===== src/rtl/ps2_cmd_decoder.sv =====
// PS/2 game-command decoder: key map, typematic/hold filter, 4-entry FWFT command queue, cursor tracker.
// Optional feature: define CURSOR_WRAP_EN to make cursor moves wrap at the board edges instead of saturating.
module ps2_cmd_decoder #(
    parameter int unsigned HOLD_CYCLES = 2500000,
    parameter int unsigned GRID        = 10
) (
    input  logic       clk,
    input  logic       rst_n,
    input  logic [7:0] key,
    input  logic       key_valid,
    output logic [2:0] cmd,
    output logic       cmd_valid,
    input  logic       cmd_ready,
    output logic [3:0] cur_x,
    output logic [3:0] cur_y,
    output logic       overflow
);

    localparam int unsigned CODE_W  = 8;
    localparam int unsigned CMD_W   = 3;
    localparam int unsigned POS_W   = 4;
    localparam int unsigned PTR_W   = 2;
    localparam int unsigned DEPTH   = 4;
    localparam int unsigned FCNT_W  = 3;
    localparam int unsigned QUIET_W = $clog2(HOLD_CYCLES + 1);

    localparam logic [CMD_W-1:0] CMD_NONE    = 3'd0;
    localparam logic [CMD_W-1:0] CMD_UP      = 3'd1;
    localparam logic [CMD_W-1:0] CMD_DOWN    = 3'd2;
    localparam logic [CMD_W-1:0] CMD_LEFT    = 3'd3;
    localparam logic [CMD_W-1:0] CMD_RIGHT   = 3'd4;
    localparam logic [CMD_W-1:0] CMD_FIRE    = 3'd5;
    localparam logic [CMD_W-1:0] CMD_ROTATE  = 3'd6;
    localparam logic [CMD_W-1:0] CMD_NEWGAME = 3'd7;

    localparam logic [POS_W-1:0]   POS_MAX    = POS_W'(GRID - 1);
    localparam logic [QUIET_W-1:0] QUIET_LAST = QUIET_W'(HOLD_CYCLES - 1);
    localparam logic [FCNT_W-1:0]  FIFO_FULL  = FCNT_W'(DEPTH);

    typedef enum logic {
        S_IDLE = 1'b0,
        S_HELD = 1'b1
    } state_t;

    function automatic logic [CMD_W-1:0] map_key(input logic [CODE_W-1:0] code);
        case (code)
            8'h1D, 8'h75: map_key = CMD_UP;
            8'h1B, 8'h72: map_key = CMD_DOWN;
            8'h1C, 8'h6B: map_key = CMD_LEFT;
            8'h23, 8'h74: map_key = CMD_RIGHT;
            8'h29, 8'h5A: map_key = CMD_FIRE;
            8'h2D:        map_key = CMD_ROTATE;
            8'h76:        map_key = CMD_NEWGAME;
            default:      map_key = CMD_NONE;
        endcase
    endfunction

    function automatic logic [POS_W-1:0] pos_dec(input logic [POS_W-1:0] p);
`ifdef CURSOR_WRAP_EN
        pos_dec = (p == '0) ? POS_MAX : p - POS_W'(1);
`else
        pos_dec = (p == '0) ? p : p - POS_W'(1);
`endif
    endfunction

    function automatic logic [POS_W-1:0] pos_inc(input logic [POS_W-1:0] p);
`ifdef CURSOR_WRAP_EN
        pos_inc = (p >= POS_MAX) ? '0 : p + POS_W'(1);
`else
        pos_inc = (p >= POS_MAX) ? POS_MAX : p + POS_W'(1);
`endif
    endfunction

    state_t              state, state_nxt;
    logic [CODE_W-1:0]   held_code, held_code_nxt;
    logic [QUIET_W-1:0]  quiet_cnt, quiet_cnt_nxt;
    logic [CMD_W-1:0]    key_cmd;
    logic                key_mapped;
    logic                emit;

    logic [CMD_W-1:0]    mem [DEPTH];
    logic [CMD_W-1:0]    mem_nxt [DEPTH];
    logic [PTR_W-1:0]    rd_ptr, rd_ptr_nxt, wr_ptr, wr_ptr_nxt;
    logic [FCNT_W-1:0]   fcount, fcount_nxt;
    logic [CMD_W-1:0]    head_nxt;
    logic                pop, push, drop;
    logic [POS_W-1:0]    cur_x_nxt, cur_y_nxt;

    always_comb begin
        key_cmd    = map_key(key);
        key_mapped = (key_cmd != CMD_NONE);
    end

    // Filter state register
    always_ff @(posedge clk or negedge rst_n) begin
        if (!rst_n) begin
            state     <= S_IDLE;
            held_code <= '0;
            quiet_cnt <= '0;
        end else begin
            state     <= state_nxt;
            held_code <= held_code_nxt;
            quiet_cnt <= quiet_cnt_nxt;
        end
    end

    // Filter next state: leave HELD only after a full quiet window
    always_comb begin
        state_nxt = state;
        case (state)
            S_IDLE: if (key_valid && key_mapped) state_nxt = S_HELD;
            S_HELD: if (!key_valid && quiet_cnt == QUIET_LAST) state_nxt = S_IDLE;
            default: state_nxt = S_IDLE;
        endcase
    end

    // Filter outputs: repeats/echoes of the held code are swallowed and restart the window
    always_comb begin
        emit          = 1'b0;
        held_code_nxt = held_code;
        quiet_cnt_nxt = quiet_cnt;
        case (state)
            S_IDLE: begin
                if (key_valid && key_mapped) begin
                    emit          = 1'b1;
                    held_code_nxt = key;
                    quiet_cnt_nxt = '0;
                end
            end
            S_HELD: begin
                if (key_valid) begin
                    if (key == held_code) begin
                        quiet_cnt_nxt = '0;
                    end else if (key_mapped) begin
                        emit          = 1'b1;
                        held_code_nxt = key;
                        quiet_cnt_nxt = '0;
                    end
                end else if (quiet_cnt == QUIET_LAST) begin
                    quiet_cnt_nxt = '0;
                end else begin
                    quiet_cnt_nxt = quiet_cnt + QUIET_W'(1);
                end
            end
            default: ;
        endcase
    end

    // Queue bookkeeping; a pop frees a slot for a same-cycle push even when full
    always_comb begin
        pop        = cmd_valid && cmd_ready;
        push       = emit && ((fcount != FIFO_FULL) || pop);
        drop       = emit && (fcount == FIFO_FULL) && !pop;
        mem_nxt    = mem;
        if (push) mem_nxt[wr_ptr] = key_cmd;
        rd_ptr_nxt = rd_ptr + PTR_W'(pop);
        wr_ptr_nxt = wr_ptr + PTR_W'(push);
        fcount_nxt = fcount + FCNT_W'(push) - FCNT_W'(pop);
        head_nxt   = (fcount_nxt == '0) ? CMD_NONE : mem_nxt[rd_ptr_nxt];
    end

    // Cursor moves only for commands that actually enter the queue
    always_comb begin
        cur_x_nxt = cur_x;
        cur_y_nxt = cur_y;
        if (push) begin
            case (key_cmd)
                CMD_UP:      cur_y_nxt = pos_dec(cur_y);
                CMD_DOWN:    cur_y_nxt = pos_inc(cur_y);
                CMD_LEFT:    cur_x_nxt = pos_dec(cur_x);
                CMD_RIGHT:   cur_x_nxt = pos_inc(cur_x);
                CMD_NEWGAME: begin
                    cur_x_nxt = '0;
                    cur_y_nxt = '0;
                end
                default: ;
            endcase
        end
    end

    always_ff @(posedge clk or negedge rst_n) begin
        if (!rst_n) begin
            for (int i = 0; i < DEPTH; i++) mem[i] <= CMD_NONE;
            rd_ptr    <= '0;
            wr_ptr    <= '0;
            fcount    <= '0;
            cmd       <= CMD_NONE;
            cmd_valid <= 1'b0;
            overflow  <= 1'b0;
            cur_x     <= '0;
            cur_y     <= '0;
        end else begin
            mem       <= mem_nxt;
            rd_ptr    <= rd_ptr_nxt;
            wr_ptr    <= wr_ptr_nxt;
            fcount    <= fcount_nxt;
            cmd       <= head_nxt;
            cmd_valid <= (fcount_nxt != '0);
            overflow  <= drop;
            cur_x     <= cur_x_nxt;
            cur_y     <= cur_y_nxt;
        end
    end

endmodule


===== config.mk =====
export PLATFORM = asap7
export DESIGN_NAME = ps2_cmd_decoder
export DESIGN_NICKNAME = d
export VERILOG_FILES = /design/src/rtl/ps2_cmd_decoder.sv
export SDC_FILE = /design/constraint.sdc
export NUM_CORES = 1
export LEC_CHECK = 0
export BUFFER_PORTS_ARGS = -buffer_cell BUFx2_ASAP7_75t_R
export CORE_ASPECT_RATIO = 1.2
export CORE_MARGIN = 3
export CORE_UTILIZATION = 35
export CORNER = BC
export CTS_BUF_LIST = BUFx8_ASAP7_75t_R
export CTS_CLUSTER_SIZE = 14
export DETAILED_ROUTE_END_ITERATION = 8
export GPL_ROUTABILITY_DRIVEN = 1
export PLACE_DENSITY = 0.61
export SLEW_MARGIN = 25
export SYNTH_ARGS = -nofsm -noshare
export SYNTH_HDL_FRONTEND = slang
export SYNTH_SLANG_ARGS = --single-unit
export TNS_END_PERCENT = 5

===== constraint.sdc =====
# times in ps, capacitances in fF
create_clock -name clk -period 730 [get_ports clk]
set_input_delay 73 -clock clk [delete_from_list [all_inputs] [get_ports clk]]
set_output_delay 73 -clock clk [all_outputs]
set_load 0.5 [all_outputs]

### Yosys cells after proc, flatten, opt, wreduce, memory -nomap -nowiden

Cells that the tools add are included.
W data, S select, Z words.

| operators by class | value |
|---|---|
| reduce and logical (&&, ||, !) cells | 26 |
| bitwise operators | 3 |
| muxes and demuxes | 33 |
| $lt $le $gt $ge | 5 |
| $add $sub $neg | 9 |
| eq/ne operators | 28 |

Operators with widths:

| cell | number |
|---|---|
| $mux W22 | 5 |
| $eq A8 B7 Y1 const B | 6 |
| $pmux W22 S2 | 1 |
| $mux W8 | 4 |
| $eq A8 B5 Y1 const B | 3 |
| $eq A8 B6 Y1 const B | 3 |
| $pmux W4 S3 | 2 |
| $add A22 B1 Y22 const B | 1 |
| $eq A22 B22 Y1 const B | 1 |
| $pmux W3 S7 | 1 |
| $mux W4 | 4 |
| $pmux W8 S2 | 1 |
| $bwmux W12 | 1 |
| $mux W12 | 1 |
| $mux W3 | 4 |
| $reduce_bool A3 Y1 | 4 |
| $ne A2 B2 Y1 const B | 5 |
| $reduce_or A2 Y1 | 5 |
| $eq A3 B3 Y1 const B | 3 |
| $add A4 B1 Y4 const B | 2 |
| $eq A8 B8 Y1 | 1 |
| $ge A4 B4 Y1 const B | 2 |
| $logic_not A4 Y1 | 2 |
| $sub A4 B1 Y4 const B | 2 |
| 23 further kinds | 40 |

| word-level totals | value |
|---|---|
| logic and storage cells | 119 |
| register bits | 63 |

### Logic depth before layout (Yosys ltp)

Gate-level depths: netlist of run 1.

| depth | value |
|---|---|
| word-level depth | 14 |
| gate-level depth with buffers | 18 |
| depth with buffers taken out | 15 |

### Worst setup path after synthesis of run 1

Ideal clock, no wire load.

| timing path | value |
|---|---|
| path type | input-to-reg |
| start | input key[1] |
| end | register cmd[0] |
| slack | 307.7 ps |
| buffers on the path | 3 |
| cell stages on the path | 17 |
| arrival time | 407.5 ps |
| required time | 715.3 ps |
| cells stage by stage | BUFx3 AND5x1 AO32x1 BUFx6f AO211x2 OAI21x1 BUFx4f NAND2x1 OA21x2 NOR2x1 FAx1 INVx1 OR2x2 OR3x1 AO21x1 AND4x1 OA31x2 |

| between the ends | value |
|---|---|
| elaborated cells on any way between the ends | 36 |

RTL lines:

| what | line | source |
|---|---|---|
| from (decl) | 9 | `input logic [7:0] key,` |
| $eq A8 B6 Y1 (tied with other cells) | 46 | `case (code)` |
| $reduce_or A2 Y1 | 46 |  |
| $pmux W3 S7 | 46 |  |
| $reduce_bool A3 Y1 | 91 | `key_mapped = (key_cmd != CMD_NONE);` |
| $mux W1 | 134 | `end else if (key_mapped) begin` |
| $mux W1 | 132 | `if (key == held_code) begin` |
| $mux W1 | 131 | `if (key_valid) begin` |
| $pmux W1 S2 * | 122 | `case (state)` |
| $logic_and A1 B1 Y1 * | 152 | `push = emit && ((fcount != FIFO_FULL) \|\| pop);` |
| $add A3 B1 Y3 * | 158 | `fcount_nxt = fcount + FCNT_W'(push) - FCNT_W'(pop);` |
| $sub A3 B1 Y3 * | 158 |  |
| via fcount_nxt[1] | 84 | `logic [FCNT_W-1:0] fcount, fcount_nxt;` |
| $logic_not A3 Y1 * | 159 | `head_nxt = (fcount_nxt == '0) ? CMD_NONE : mem_nxt[rd_ptr_nxt];` |
| $mux W3 * | 159 |  |
| via head_nxt[0] | 85 | `logic [CMD_W-1:0] head_nxt;` |
| to (signal assigned) | 197 | `cmd <= head_nxt;` |
| to (decl) | 11 | `output logic [2:0] cmd,` |

The timed path passes the listed nets; every way through them passes the cells marked *. The select of a mux whose other input is x is not followed.
A chain may end at the register's enable or synchronous reset.

### Final worst setup path of run 1

| timing path | value |
|---|---|
| start | input key[3] |
| end | register cmd[0] |

The elaborated chain is that of the path after synthesis.

==> summary.md, run 1 <==
| Metric | Value |
|---|---|
| Outcome | `finished clean` |
| Gpl congestion | `0.5656` |
| Fraction of synthesized cell area in xor and xnor cells | `0.05357` |
| Core ar. | `166.8 um2` |
| Share of cells above drive strength 1 | `0.3183` |
| Die H | `20.33 um` |
| Fin area | `67.86 um2` |
| Top Family by Delay on Critical Path | `compound AO/OA/AOI/OAI gates` |
| Synth Warn # | `1` |
| Worst hold slack | `31.20 ps` |
| Leading cell types by count after synthesis | `DFFASRHQNx1 (63), INVx1 (49), AO21x1 (29)` |
| Element type at the critical path end | `flip-flop` |
| Tot GR Track Use | `0.03895` |
| Post-synthesis adder-cell area fraction | `0.003409` |
| Post-DP HPWL | `860 um` |
| Clock Path Buffers | `2` |
| Reg-to-reg setup timing slack | `319 ps` |
| Port Buf Inserts | `24` |
| Most frequent CP cell | `INVx1` |
| Post-Synthesis Cells | `427` |
| Worst R2R Path Depth | `15` |
| Top cell type's share of synthesized area | `0.3988` |
| Starting Density | `0.3590` |
| Max_slew headroom | `0.5307` |
| Leakage | `37.45 nW` |
| Tmin final | `462.9 ps` |
| CTS tree | `built` |
| Setup repair bufs after CTS | `0` |
| 1st-pass router iterations | `4` |
| Crit start category | `primary input` |
| Cell Area, Placed | `65.30 um2` |
| Mapped cell area | `59.88 um2` |
| Class of the most critical setup path | `in2reg` |
| 1st-iter DRT viols | `126` |
| Most common cell in the netlist | `DFFASRHQNx1` |
| Max FO, Critical Path | `27` |
| Area grow syn2layout | `13.32%` |
| Worst-skew pair later-pin latency | `40 ps` |
| Least-Margin Pin Slew | `150.2 ps` |
| CP arrival | `488 ps` |
| Vias per cell | `6.850` |
| Multi-input logic area | `31.46 um2` |
| Post-synthesis compound-gate area fraction | `0.2172` |
| M3 wire length | `580 um` |
| Drt wl/cell | `1.894 um` |
| Fin. max-slew vios | `0` |
| WP data required | `755 ps` |
| P per Cell Area | `6295 mW/mm2` |
| Largest net degree at the start of global routing | `64` |
| R2R Path End | `cmd[0]` |
| Residual DRC | `0` |
| Ys async rst share | `1.000` |
| Antenna cells | `0` |
| Cts hold-fix bufs | `0` |
| Top post-synthesis cells by area | `DFFASRHQNx1 (40%), XNOR2x2 (4.3%), AO21x1 (4.2%)` |
| Simple-gate share of the synthesized area | `0.2513` |
| Filler cells | `806` |
| Largest stage delay on the critical path | `55 ps` |
| Critical-path top delay cell | `OAI21x1` |
| CP Cell Sequence | `BUFx2, INVx1, AND5x1, AO32x1, AO211x2, OAI21x1, NAND2x1, OA21x2, NOR2x1, FAx1, INVx1, OR2x2, OR3x1, AO21x1, AND4x1, OA31x2` |
| Dominant synthesized flop cell | `DFFASRHQNx1` |
| Vias in the first global route | `3,848` |
| Max-cap violation count | `0` |
| Layout Skew | `2.454 ps` |
| CTS H-tree depth | `3` |
| CTS sink cnt | `63` |
| Grt ovf | `0` |
| Register area | `23.88 um2` |
| Total CTS buffers | `9` |
| WP buf/inv | `3` |
| Chip width | `17.94 um` |
| Ports | `25` |
| Via count | `4,199` |
| Reg clk slew, reported paths | `12 ps` |
| Total wire length | `1161 um` |
| Period Utilization, post-route | `0.6341` |
| Crit path launch | `key[3]` |
| Avg Cell Area, Syn | `0.1402 um2` |
| WL M2 | `458 um` |
| HP Class | `in2async` |
| Die ar. | `364.7 um2` |
| #FFs+latches synth | `63` |
| CTS-repair resized insts | `0` |
| Final antenna-violating net count | `0` |
| FMAX | `2160 MHz` |
| RSZ-0062 raised after global routing | `false` |
| Root Buffer | `BUFx8` |
| Main combinational cell family by area after synthesis | `simple AND/OR/NAND/NOR gates` |
| WL M4 | `97 um` |
| Final Util | `0.4068` |
| Final setup violation count | `0` |
| Number of library cell types mapped by synthesis | `44` |
| FP Rows | `52` |
| Fin nets | `519` |
| Seq/Total Area, Yosys | `0.3988` |
| Crit Reg-Reg Startpoint | `held_code[5]` |
| Total Neg Setup Slack | `0 ps` |
| Synth area leader | `DFFASRHQNx1` |
| Worst-case vdd ir drop | `1.339 mV` |
| Final hold vios | `0` |
| First-pass GRT wire length | `1890 um` |
## per-layer routing
metal  up-vias  share of wire  GRT usage
M7           -              0          0
M6           0              0          0
M5           0          0.022    0.01021
M4          23          0.084    0.01653
M3         185           0.50    0.07782
M2        2387           0.39    0.08472
M1        1604              -          -
## layout make-up
type / count / area share
clock buffer: 9 / 0.02321
clock inverter: 5 / 0.004942
inverter: 53 / 0.03567
multi-input combinational: 290 / 0.4637
sequential: 63 / 0.3520
tap: 104 / 0.04469
tie: 63 / 0.04061
timing repair buffer: 26 / 0.03524
## worst max-delay path by stage
stage                        end  slack (ps)  cells past startpoint
after floorplan           cmd[0]         308                     17
after detailed placement  cmd[1]         230                     16
after CTS                 cmd[0]         271                     16
after global placement    cmd[2]         240                     16
final                     cmd[0]         267                     16
after global routing      cmd[1]         256                     16
## metrics by stage
step           power (mW)  setup WS (ps)  std cells
6_report           0.4272          267.1        613
5_1_grt            0.4428          255.5        613
4_1_cts            0.4280          270.9        611
3_5_place_dp       0.3191          229.6        597
3_3_place_gp       0.3178          239.5        597
2_1_floorplan      0.2996          307.7        489
## logic make-up after synthesis
group / Yosys count
AND/OR/NAND/NOR: 155
flip-flops: 63
AO/OA/AOI/OAI: 114
other: 1
adder cells (fa/ha/maj): 1
XOR/XNOR: 20
buffers and inverters: 73
## sequential cells by signal, summed over array words and instances (netlist names)
name / count
quiet_cnt: 22
mem: 12
held_code: 8
cur_x: 4
cur_y: 4
cmd: 3
fcount: 3
rd_ptr: 2
wr_ptr: 2
cmd_valid: 1
overflow: 1
state: 1
## cell usage in the layout, fill, tap and decap left out, types with 4 or more instances in the layout
cell	n
AO21x1	29
OAI21x1	18
OR3x1	16
OA21x2	23
OR2x2	7
XOR2x2	4
AND3x1	23
BUFx8	9
TIEHIx1	63
NOR2x1	13
AND2x2	26
AOI21x1	8
XNOR2x2	16
AND5x1	7
OR3x4	5
OR5x1	6
OR4x1	8
AND4x1	9
DFFASRHQNx1	63
BUFx2	24
NAND2x1	20
OA211x2	15
AND4x2	6
INVx1	50
## power breakdown
part	switching, mW	leakage [nW]	internal (mW)
combinational	0.0724	28.9	0.0869
sequential	0.0217	6.93	0.138
clock	0.0499	1.58	0.0585
total	0.144	37.4	0.283
No activity file was read; power rests on OpenSTA's default activity.
==> inputs of run 2 (changes only) <==
--- a/config.mk
+++ b/config.mk
@@ -5,6 +5,7 @@
 export SDC_FILE = /design/constraint.sdc
 export NUM_CORES = 1
 export LEC_CHECK = 0
+export ABC_AREA = 1
 export BUFFER_PORTS_ARGS = -buffer_cell BUFx2_ASAP7_75t_R
 export CORE_ASPECT_RATIO = 1.2
 export CORE_MARGIN = 3
@@ -14,7 +15,7 @@
 export CTS_CLUSTER_SIZE = 14
 export DETAILED_ROUTE_END_ITERATION = 8
 export GPL_ROUTABILITY_DRIVEN = 1
-export PLACE_DENSITY = 0.61
+export PLACE_DENSITY = 0.63
 export SLEW_MARGIN = 25
 export SYNTH_ARGS = -nofsm -noshare
 export SYNTH_HDL_FRONTEND = slang
==> constraint.sdc (replaced) <==
# times in ps, capacitances in fF
create_clock -name clk -period 370 [get_ports clk]
set_input_delay 37 -clock clk [delete_from_list [all_inputs] [get_ports clk]]
set_output_delay 37 -clock clk [all_outputs]
set_load 0.5 [all_outputs]
==> summary.md, run 2 <==
| Metric | Value |
|---|---|
| Top Registers | `quiet_cnt (22), mem (12), held_code (8)` |
| Grt ovf | `0 (unchanged)` |
| Final hold vios | `0 (unchanged)` |
| Fin. max-slew vios | `0 (unchanged)` |
| Synth Warn # | `1 (unchanged)` |
| Vias in the first global route | `3,888 (+1.0%)` |
| Ports | `25 (unchanged)` |
| M3 wire length | `557 um (-4.0%)` |
| Final Non-Filler Cells | `667 (+8.8%)` |
| Crit path launch | `held_code[6]` |
| WL M2 | `438 um (-4.4%)` |
| Worst-skew pair later-pin latency | `41 ps (about the same)` |
| Element type at the critical path end | `flip-flop` |
| 1st-pass router iterations | `3 (-1)` |
| Total wire length | `1089 um (-6.2%)` |
| Fin nets | `569 (+9.6%)` |
| Port Buf Inserts | `24 (unchanged)` |
| P per Cell Area | `10,950 mW/mm2 (+74%)` |
| Max FO, Critical Path | `5 (-81%)` |
| Critical path depth | `11 (-5)` |
| Die H | `20.77 um (+2.1%)` |
| Area grow syn2layout | `14.81%` |
| Post-DP HPWL | `850.2 um (-1.1%)` |
| Most frequent cells in the layout | `INVx1 (70), DFFASRHQNx1 (63), TIEHIx1 (63)` |
| HP Class | `in2async` |
| Top cell type's share of synthesized area | `0.3756 (-0.02323)` |
| Worst-case vdd ir drop | `3.040 mV (+130%)` |
| Most common cell after layout, fill and taps aside | `INVx1` |
| First-pass GRT wire length | `1820 um (-3.7%)` |
| Synth area leader | `DFFASRHQNx1` |
| Gpl congestion | `0.5276 (-6.7%)` |
| Dominant synthesized flop cell | `DFFASRHQNx1` |
| Max_slew headroom | `0.6245 (+0.09382)` |
| Largest stage delay on the critical path | `51 ps (-4 ps)` |
| CP arrival | `334 ps (-154 ps)` |
| Leakage | `38.53 nW (+2.9%)` |
| Layout Skew | `2.504 ps (+0.05030 ps)` |
| Multi-input logic area | `34.60 um2 (+10%)` |
| WL M4 | `64 um (-34%)` |
| 1st-iter DRT viols | `113 (-10%)` |
| Class of the most critical setup path | `reg2reg` |
| Total Neg Setup Slack | `0 ps (unchanged)` |
| Top Family by Delay on Critical Path | `simple AND/OR/NAND/NOR gates` |
| Ys async rst share | `1.000 (unchanged)` |
| Most frequent CP cell | `OR4x1` |
| Chip width | `18.30 um (+2.0%)` |
| CP Cell Sequence | `AND2x2, OR4x1, OR4x1, NAND3x2, XOR2x1, NOR2x1, FAx1, XOR2x2, OR2x2, NOR2x2, AOI21x1` |
| Via count | `3,943 (-6.1%)` |
| WP buf/inv | `0 (-3)` |
| Crit Reg-Reg Startpoint | `held_code[6]` |
| Max-cap violation count | `0 (unchanged)` |
| FMAX | `3241 MHz` |
| Tmin final | `308.5 ps` |
| Outcome | `finished clean` |
| Final setup violation count | `0 (unchanged)` |
| Worst R2R Path Depth | `11 (-4)` |
| Avg Cell Area, Syn | `0.1373 um2 (-2.1%)` |
| Share of cells above drive strength 1 | `0.2317 (-0.08654)` |
| Antenna cells | `0 (unchanged)` |
| Residual DRC | `0 (unchanged)` |
| Filler cells | `864 (+7.2%)` |
| Core ar. | `175.4 um2 (+5.2%)` |
| Die ar. | `380.1 um2 (+4.2%)` |
| Crit start category | `flip-flop` |
| Number of flip-flops in the largest register | `22 (unchanged)` |
| Placed instance count | `648 (+8.5%)` |
| Period Utilization, post-route | `0.8339` |
| Clock Path Buffers | `2 (unchanged)` |
| Drt wl/cell | `1.633 um (-14%)` |
| Number of library cell types mapped by synthesis | `41 (-6.8%)` |
| #FFs+latches synth | `63 (unchanged)` |
| CTS H-tree depth | `3 (unchanged)` |
| CTS sink cnt | `63 (unchanged)` |
| Mapped cell area | `63.58 um2 (+6.2%)` |
| Top post-synthesis cells by area | `DFFASRHQNx1 (38%), NOR2x1 (7.3%), NAND2x1 (6.5%)` |
| Critical-path top delay cell | `DFFASRHQNx1` |
| Starting Density | `0.3625 (+0.003474)` |
| Least-Margin Pin Slew | `120.1 ps (-30.02 ps)` |
| FP Rows | `53 (+1.9%)` |
| Root Buffer | `BUFx8` |
| WP data required | `395 ps (-360 ps)` |
| Total CTS buffers | `9 (unchanged)` |
| Largest register by flop count | `quiet_cnt` |
| Tot GR Track Use | `0.03595 (-0.003001)` |
| Largest net degree at the start of global routing | `64 (unchanged)` |
| Post-Synthesis Cells | `463 (+8.4%)` |
| Final antenna-violating net count | `0 (unchanged)` |
| RSZ-0062 raised after global routing | `false` |
| Register area | `23.88 um2 (unchanged)` |
| Vias per cell | `5.912 (-14%)` |
| Seq/Total Area, Yosys | `0.3756 (-0.02323)` |
| Reg clk slew, reported paths | `11 ps (about the same)` |
| Leading cell types by count after synthesis | `INVx1 (68), DFFASRHQNx1 (63), NOR2x1 (53)` |
| CTS tree | `built` |
| Most common cell in the netlist | `INVx1` |
## run 2: logic make-up after synthesis
kind of cell	after synthesis	synth area share
AO/OA/AOI/OAI	99	0.1695
XOR/XNOR	17	0.04311
adder cells (fa/ha/maj)	1	0.003210
buffers and inverters	89	0.07957
flip-flops	63	0.3756
other	1	0.0006879
AND/OR/NAND/NOR	193	0.3284
## run 2: power breakdown
part | total (mW) | leakage (nW) | internal [mW] | switching, mW
logic | 0.291 | 29.9 | 0.118 | 0.173
registers | 0.273 | 6.79 | 0.237 | 0.0357
clock network | 0.236 | 1.84 | 0.138 | 0.0980
## run 2: final timing paths
path                            endpoint  slack (ps)
max in group asynchronous   held_code[0]         293
min in group clk            held_code[1]          18
max                               cmd[2]          61
min reg2reg                quiet_cnt[21]          40
max reg2reg                       cmd[2]          61
min                        quiet_cnt[11]          10
## run 2: cell type report
type / count / area share
Multi-Input combinational cell: 310 / 0.4739
Tie cell: 63 / 0.03775
Sequential cell: 63 / 0.3271
Clock inverter: 5 / 0.003994
Clock buffer: 11 / 0.02636
Inverter: 81 / 0.05353
Tap cell: 106 / 0.04234
Timing Repair Buffer: 28 / 0.03495
## run 2: per-layer routing
layer / GRT usage / part of all wire / vias up
M1: - / - / 1604
M2: 0.07632 / 0.40 / 2219
M3: 0.07296 / 0.51 / 95
M4: 0.01225 / 0.059 / 25
M5: 0.01287 / 0.026 / 0
M6: 0 / 0 / 0
M7: 0 / 0 / -
## run 2: timing repair
action	CTS	global route
hold buffers	0	1
endpoints found under the hold margin	0	8
setup buffers	0	0
resized for setup	0	0
## run 2: worst reg2reg max path, delay by kind of cell, from the launching register on
family,cells,stage delay [ps]
AO/OA/AOI/OAI,1,11
XOR/XNOR,2,56
adder cells (fa/ha/maj),1,20
flip-flops,1,51
AND/OR/NAND/NOR,7,155
## run 2: stage by stage
step                      cell area, um2  power, mW  hold WS, ps  setup slack, ps  utilization
after detailed placement           70.07     0.5663        40.23            43.74       0.3995
final                              73.00     0.7996        9.669            61.46       0.4162
after floorplan                    66.30     0.5368        20.10            80.23            -
after global placement             70.07     0.5632        39.20            50.56       0.3995
after global routing               73.00     0.8319        9.397            50.79       0.4162
after CTS                          72.29     0.8045        15.86            61.25       0.4121
==> inputs of run 3 (changes only) <==
--- a/config.mk
+++ b/config.mk
@@ -15,7 +15,7 @@
 export CTS_CLUSTER_SIZE = 14
 export DETAILED_ROUTE_END_ITERATION = 8
 export GPL_ROUTABILITY_DRIVEN = 1
-export PLACE_DENSITY = 0.63
+export PLACE_DENSITY = 0.61
 export SLEW_MARGIN = 25
 export SYNTH_ARGS = -nofsm -noshare
 export SYNTH_HDL_FRONTEND = slang
==> constraint.sdc (replaced) <==
# times in ps, capacitances in fF
create_clock -name clk -period 310 [get_ports clk]
set_input_delay 31 -clock clk [delete_from_list [all_inputs] [get_ports clk]]
set_output_delay 31 -clock clk [all_outputs]
set_load 0.5 [all_outputs]
==> summary.md, run 3 (synthesis results as in run 2) <==
| Metric | Value |
|---|---|
| Crit start category | `flip-flop` |
| Chip width | `18.30 um (unchanged)` |
| First-pass GRT wire length | `1858 um (+2.1%)` |
| Fin. max-slew vios | `0 (unchanged)` |
| Via count | `4,042 (+2.5%)` |
| Reg clk slew, reported paths | `11 ps (about the same)` |
| Residual DRC | `0 (unchanged)` |
| Total Neg Setup Slack | `0 ps (unchanged)` |
| HP Class | `in2async` |
| Total CTS buffers | `9 (unchanged)` |
| Largest net degree at the start of global routing | `47 (-27%)` |
| Cts hold-fix bufs | `1 (+1)` |
| Internal power | `561.9 uW (+14%)` |
| Setup ws final | `14.61 ps (-46.85 ps)` |
| Least-Margin Pin Slew | `116.1 ps (-4.000 ps)` |
| Root Buffer | `BUFx8` |
| Clock power frac | `0.275 (-0.021)` |
| Gpl congestion | `0.5083 (-3.7%)` |
| CTS tree | `built` |
| CTS H-tree depth | `3 (unchanged)` |
| Layout Skew | `2.572 ps (+0.06827 ps)` |
| Max_slew headroom | `0.6370 (+0.01250)` |
| Tot GR Track Use | `0.03693 (+0.0009832)` |
| Power share of the sequential group | `0.347 (+0.006)` |
| Crit Reg-Reg Startpoint | `held_code[6]` |
| Final setup violation count | `0 (unchanged)` |
| Total wire length | `1115 um (+2.4%)` |
| Filler cells | `907 (+5.0%)` |
| Worst hold slack | `7.960 ps (-1.709 ps)` |
| WL M4 | `81 um (+27%)` |
| Number of flip-flops in the largest register | `22 (unchanged)` |
| WP data required | `336 ps (-59 ps)` |
| Antenna cells | `0 (unchanged)` |
| Sw frac | `0.3972 (+0.01351)` |
| Most common cell after layout, fill and taps aside | `INVx1` |
| Element type at the critical path end | `flip-flop` |
| Grt ovf | `0 (unchanged)` |
| WL M2 | `432 um (-1.4%)` |
| Top Registers | `quiet_cnt (22), mem (12), held_code (8)` |
| Worst-case vdd ir drop | `3.250 mV (+6.9%)` |
| Vias per cell | `5.970 (+1.0%)` |
| Placed instance count | `661 (+2.0%)` |
| Port Buf Inserts | `24 (unchanged)` |
| Worst-skew pair later-pin latency | `41 ps (about the same)` |
| Clock Path Buffers | `2 (unchanged)` |
| Vias in the first global route | `3,895 (+0.18%)` |
| Die ar. | `380.1 um2 (unchanged)` |
| CTS-repair resized insts | `0 (unchanged)` |
| Post-layout total power | `932.1 uW (+17%)` |
| 1st-pass router iterations | `3 (unchanged)` |
| Outcome | `finished clean` |
| Die H | `20.77 um (unchanged)` |
| M3 wire length | `578 um (+3.8%)` |
| 1st-iter DRT viols | `77 (-32%)` |
| Final hold vios | `0 (unchanged)` |
| Fin area | `73.22 um2 (+0.30%)` |
| Starting Density | `0.3625 (unchanged)` |
| FP Rows | `53 (unchanged)` |
| CP arrival | `321 ps (-13 ps)` |
| P per Cell Area | `12,730 mW/mm2 (+16%)` |
| Worst R2R Path Depth | `11 (unchanged)` |
| RSZ-0062 raised after global routing | `false` |
| FMAX | `3385 MHz (+4.5%)` |
| Max-cap violation count | `0 (unchanged)` |
| Tmin final | `295.4 ps (-13.15 ps)` |
| Largest register by flop count | `quiet_cnt` |
| Core ar. | `175.4 um2 (unchanged)` |
| Most frequent cells in the layout | `INVx1 (70), DFFASRHQNx1 (63), TIEHIx1 (63)` |
| Cell Area, Placed | `71.21 um2 (+1.6%)` |
| Switch Pwr | `370.2 uW (+21%)` |
| Gate power share | `0.378 (+0.014)` |
| Setup repair bufs after CTS | `0 (unchanged)` |
| Final Non-Filler Cells | `677 (+1.5%)` |
| Max FO, Critical Path | `4 (-1)` |
| Class of the most critical setup path | `reg2reg` |
| Setup WS pre-CTS | `7.131 ps (-36.61 ps)` |
| Reg-to-reg setup timing slack | `15 ps (-47 ps)` |
| Area grow syn2layout | `15.16%` |
| Leakage | `38.91 nW (+0.97%)` |
| R2R Path End | `cmd[0]` |
| Final Util | `0.4174 (+0.001247)` |
| Post-DP HPWL | `892.7 um (+5.0%)` |
| Share of cells above drive strength 1 | `0.2452 (+0.01345)` |
| CTS sink cnt | `63 (unchanged)` |
| Final antenna-violating net count | `0 (unchanged)` |
| Fin nets | `580 (+1.9%)` |
| Period Utilization, post-route | `0.9529 (+0.1190)` |
| Drt wl/cell | `1.647 um (+0.88%)` |
| Ports | `25 (unchanged)` |
==> run 3: changes by cell type in the layout (fill, tap and decap cells not counted), sizes merged <==
cell and delta:
BUF +9, INV +1
==> run 3: metal layers <==
layer  track usage  share of wire
M3         0.07600           0.52
M7               0              0
M6               0              0
M2         0.07672           0.39
M5         0.01067          0.021
M4         0.01569          0.073
==> run 3: power groups by stage <==
stage / logic [mW] / clock network [mW] / registers, mW
6_report: 0.352 / 0.256 / 0.324
5_1_grt: 0.370 / 0.272 / 0.326
4_1_cts: 0.354 / 0.261 / 0.324
3_5_place_dp: 0.354 / 0 / 0.328
3_3_place_gp: 0.350 / 0 / 0.328
2_1_floorplan: 0.314 / 0 / 0.327
==> run 3: critical path, stage by stage (launching register included) <==
cell and delay [ps]:
DFFASRHQNx1 51, AND2x2 23, OR4x1 25, OR4x1 36
NAND3x2 19, XOR2x1 21, NOR2x1 13, FAx1 20
XOR2x2 31, OR2x2 16, NOR2x2 13, AOI21x1 11
==> run 3: worst max path at each step <==
stage          depth (start not counted)         start  slack (ps)  endpoint
5_1_grt                               11  held_code[6]           5    cmd[0]
4_1_cts                               11  held_code[6]          15    cmd[0]
3_3_place_gp                          16        key[2]          11    cmd[0]
6_report                              11  held_code[6]          15    cmd[0]
2_1_floorplan                         11  held_code[6]          20    cmd[0]
3_5_place_dp                          16        key[2]           7    cmd[0]
==> run 3: final cells by class <==
type,instances,area (um2),area share
flip-flops and latches,63,23.88,0.3262
repair buffers,39,3.047,0.04162
clock inverters,6,0.3645,0.004978
tie cells,63,2.756,0.03763
clock buffers,9,1.575,0.02151
inverters,81,3.907,0.05337
multi-input cells,310,34.60,0.4725
well taps,106,3.091,0.04221
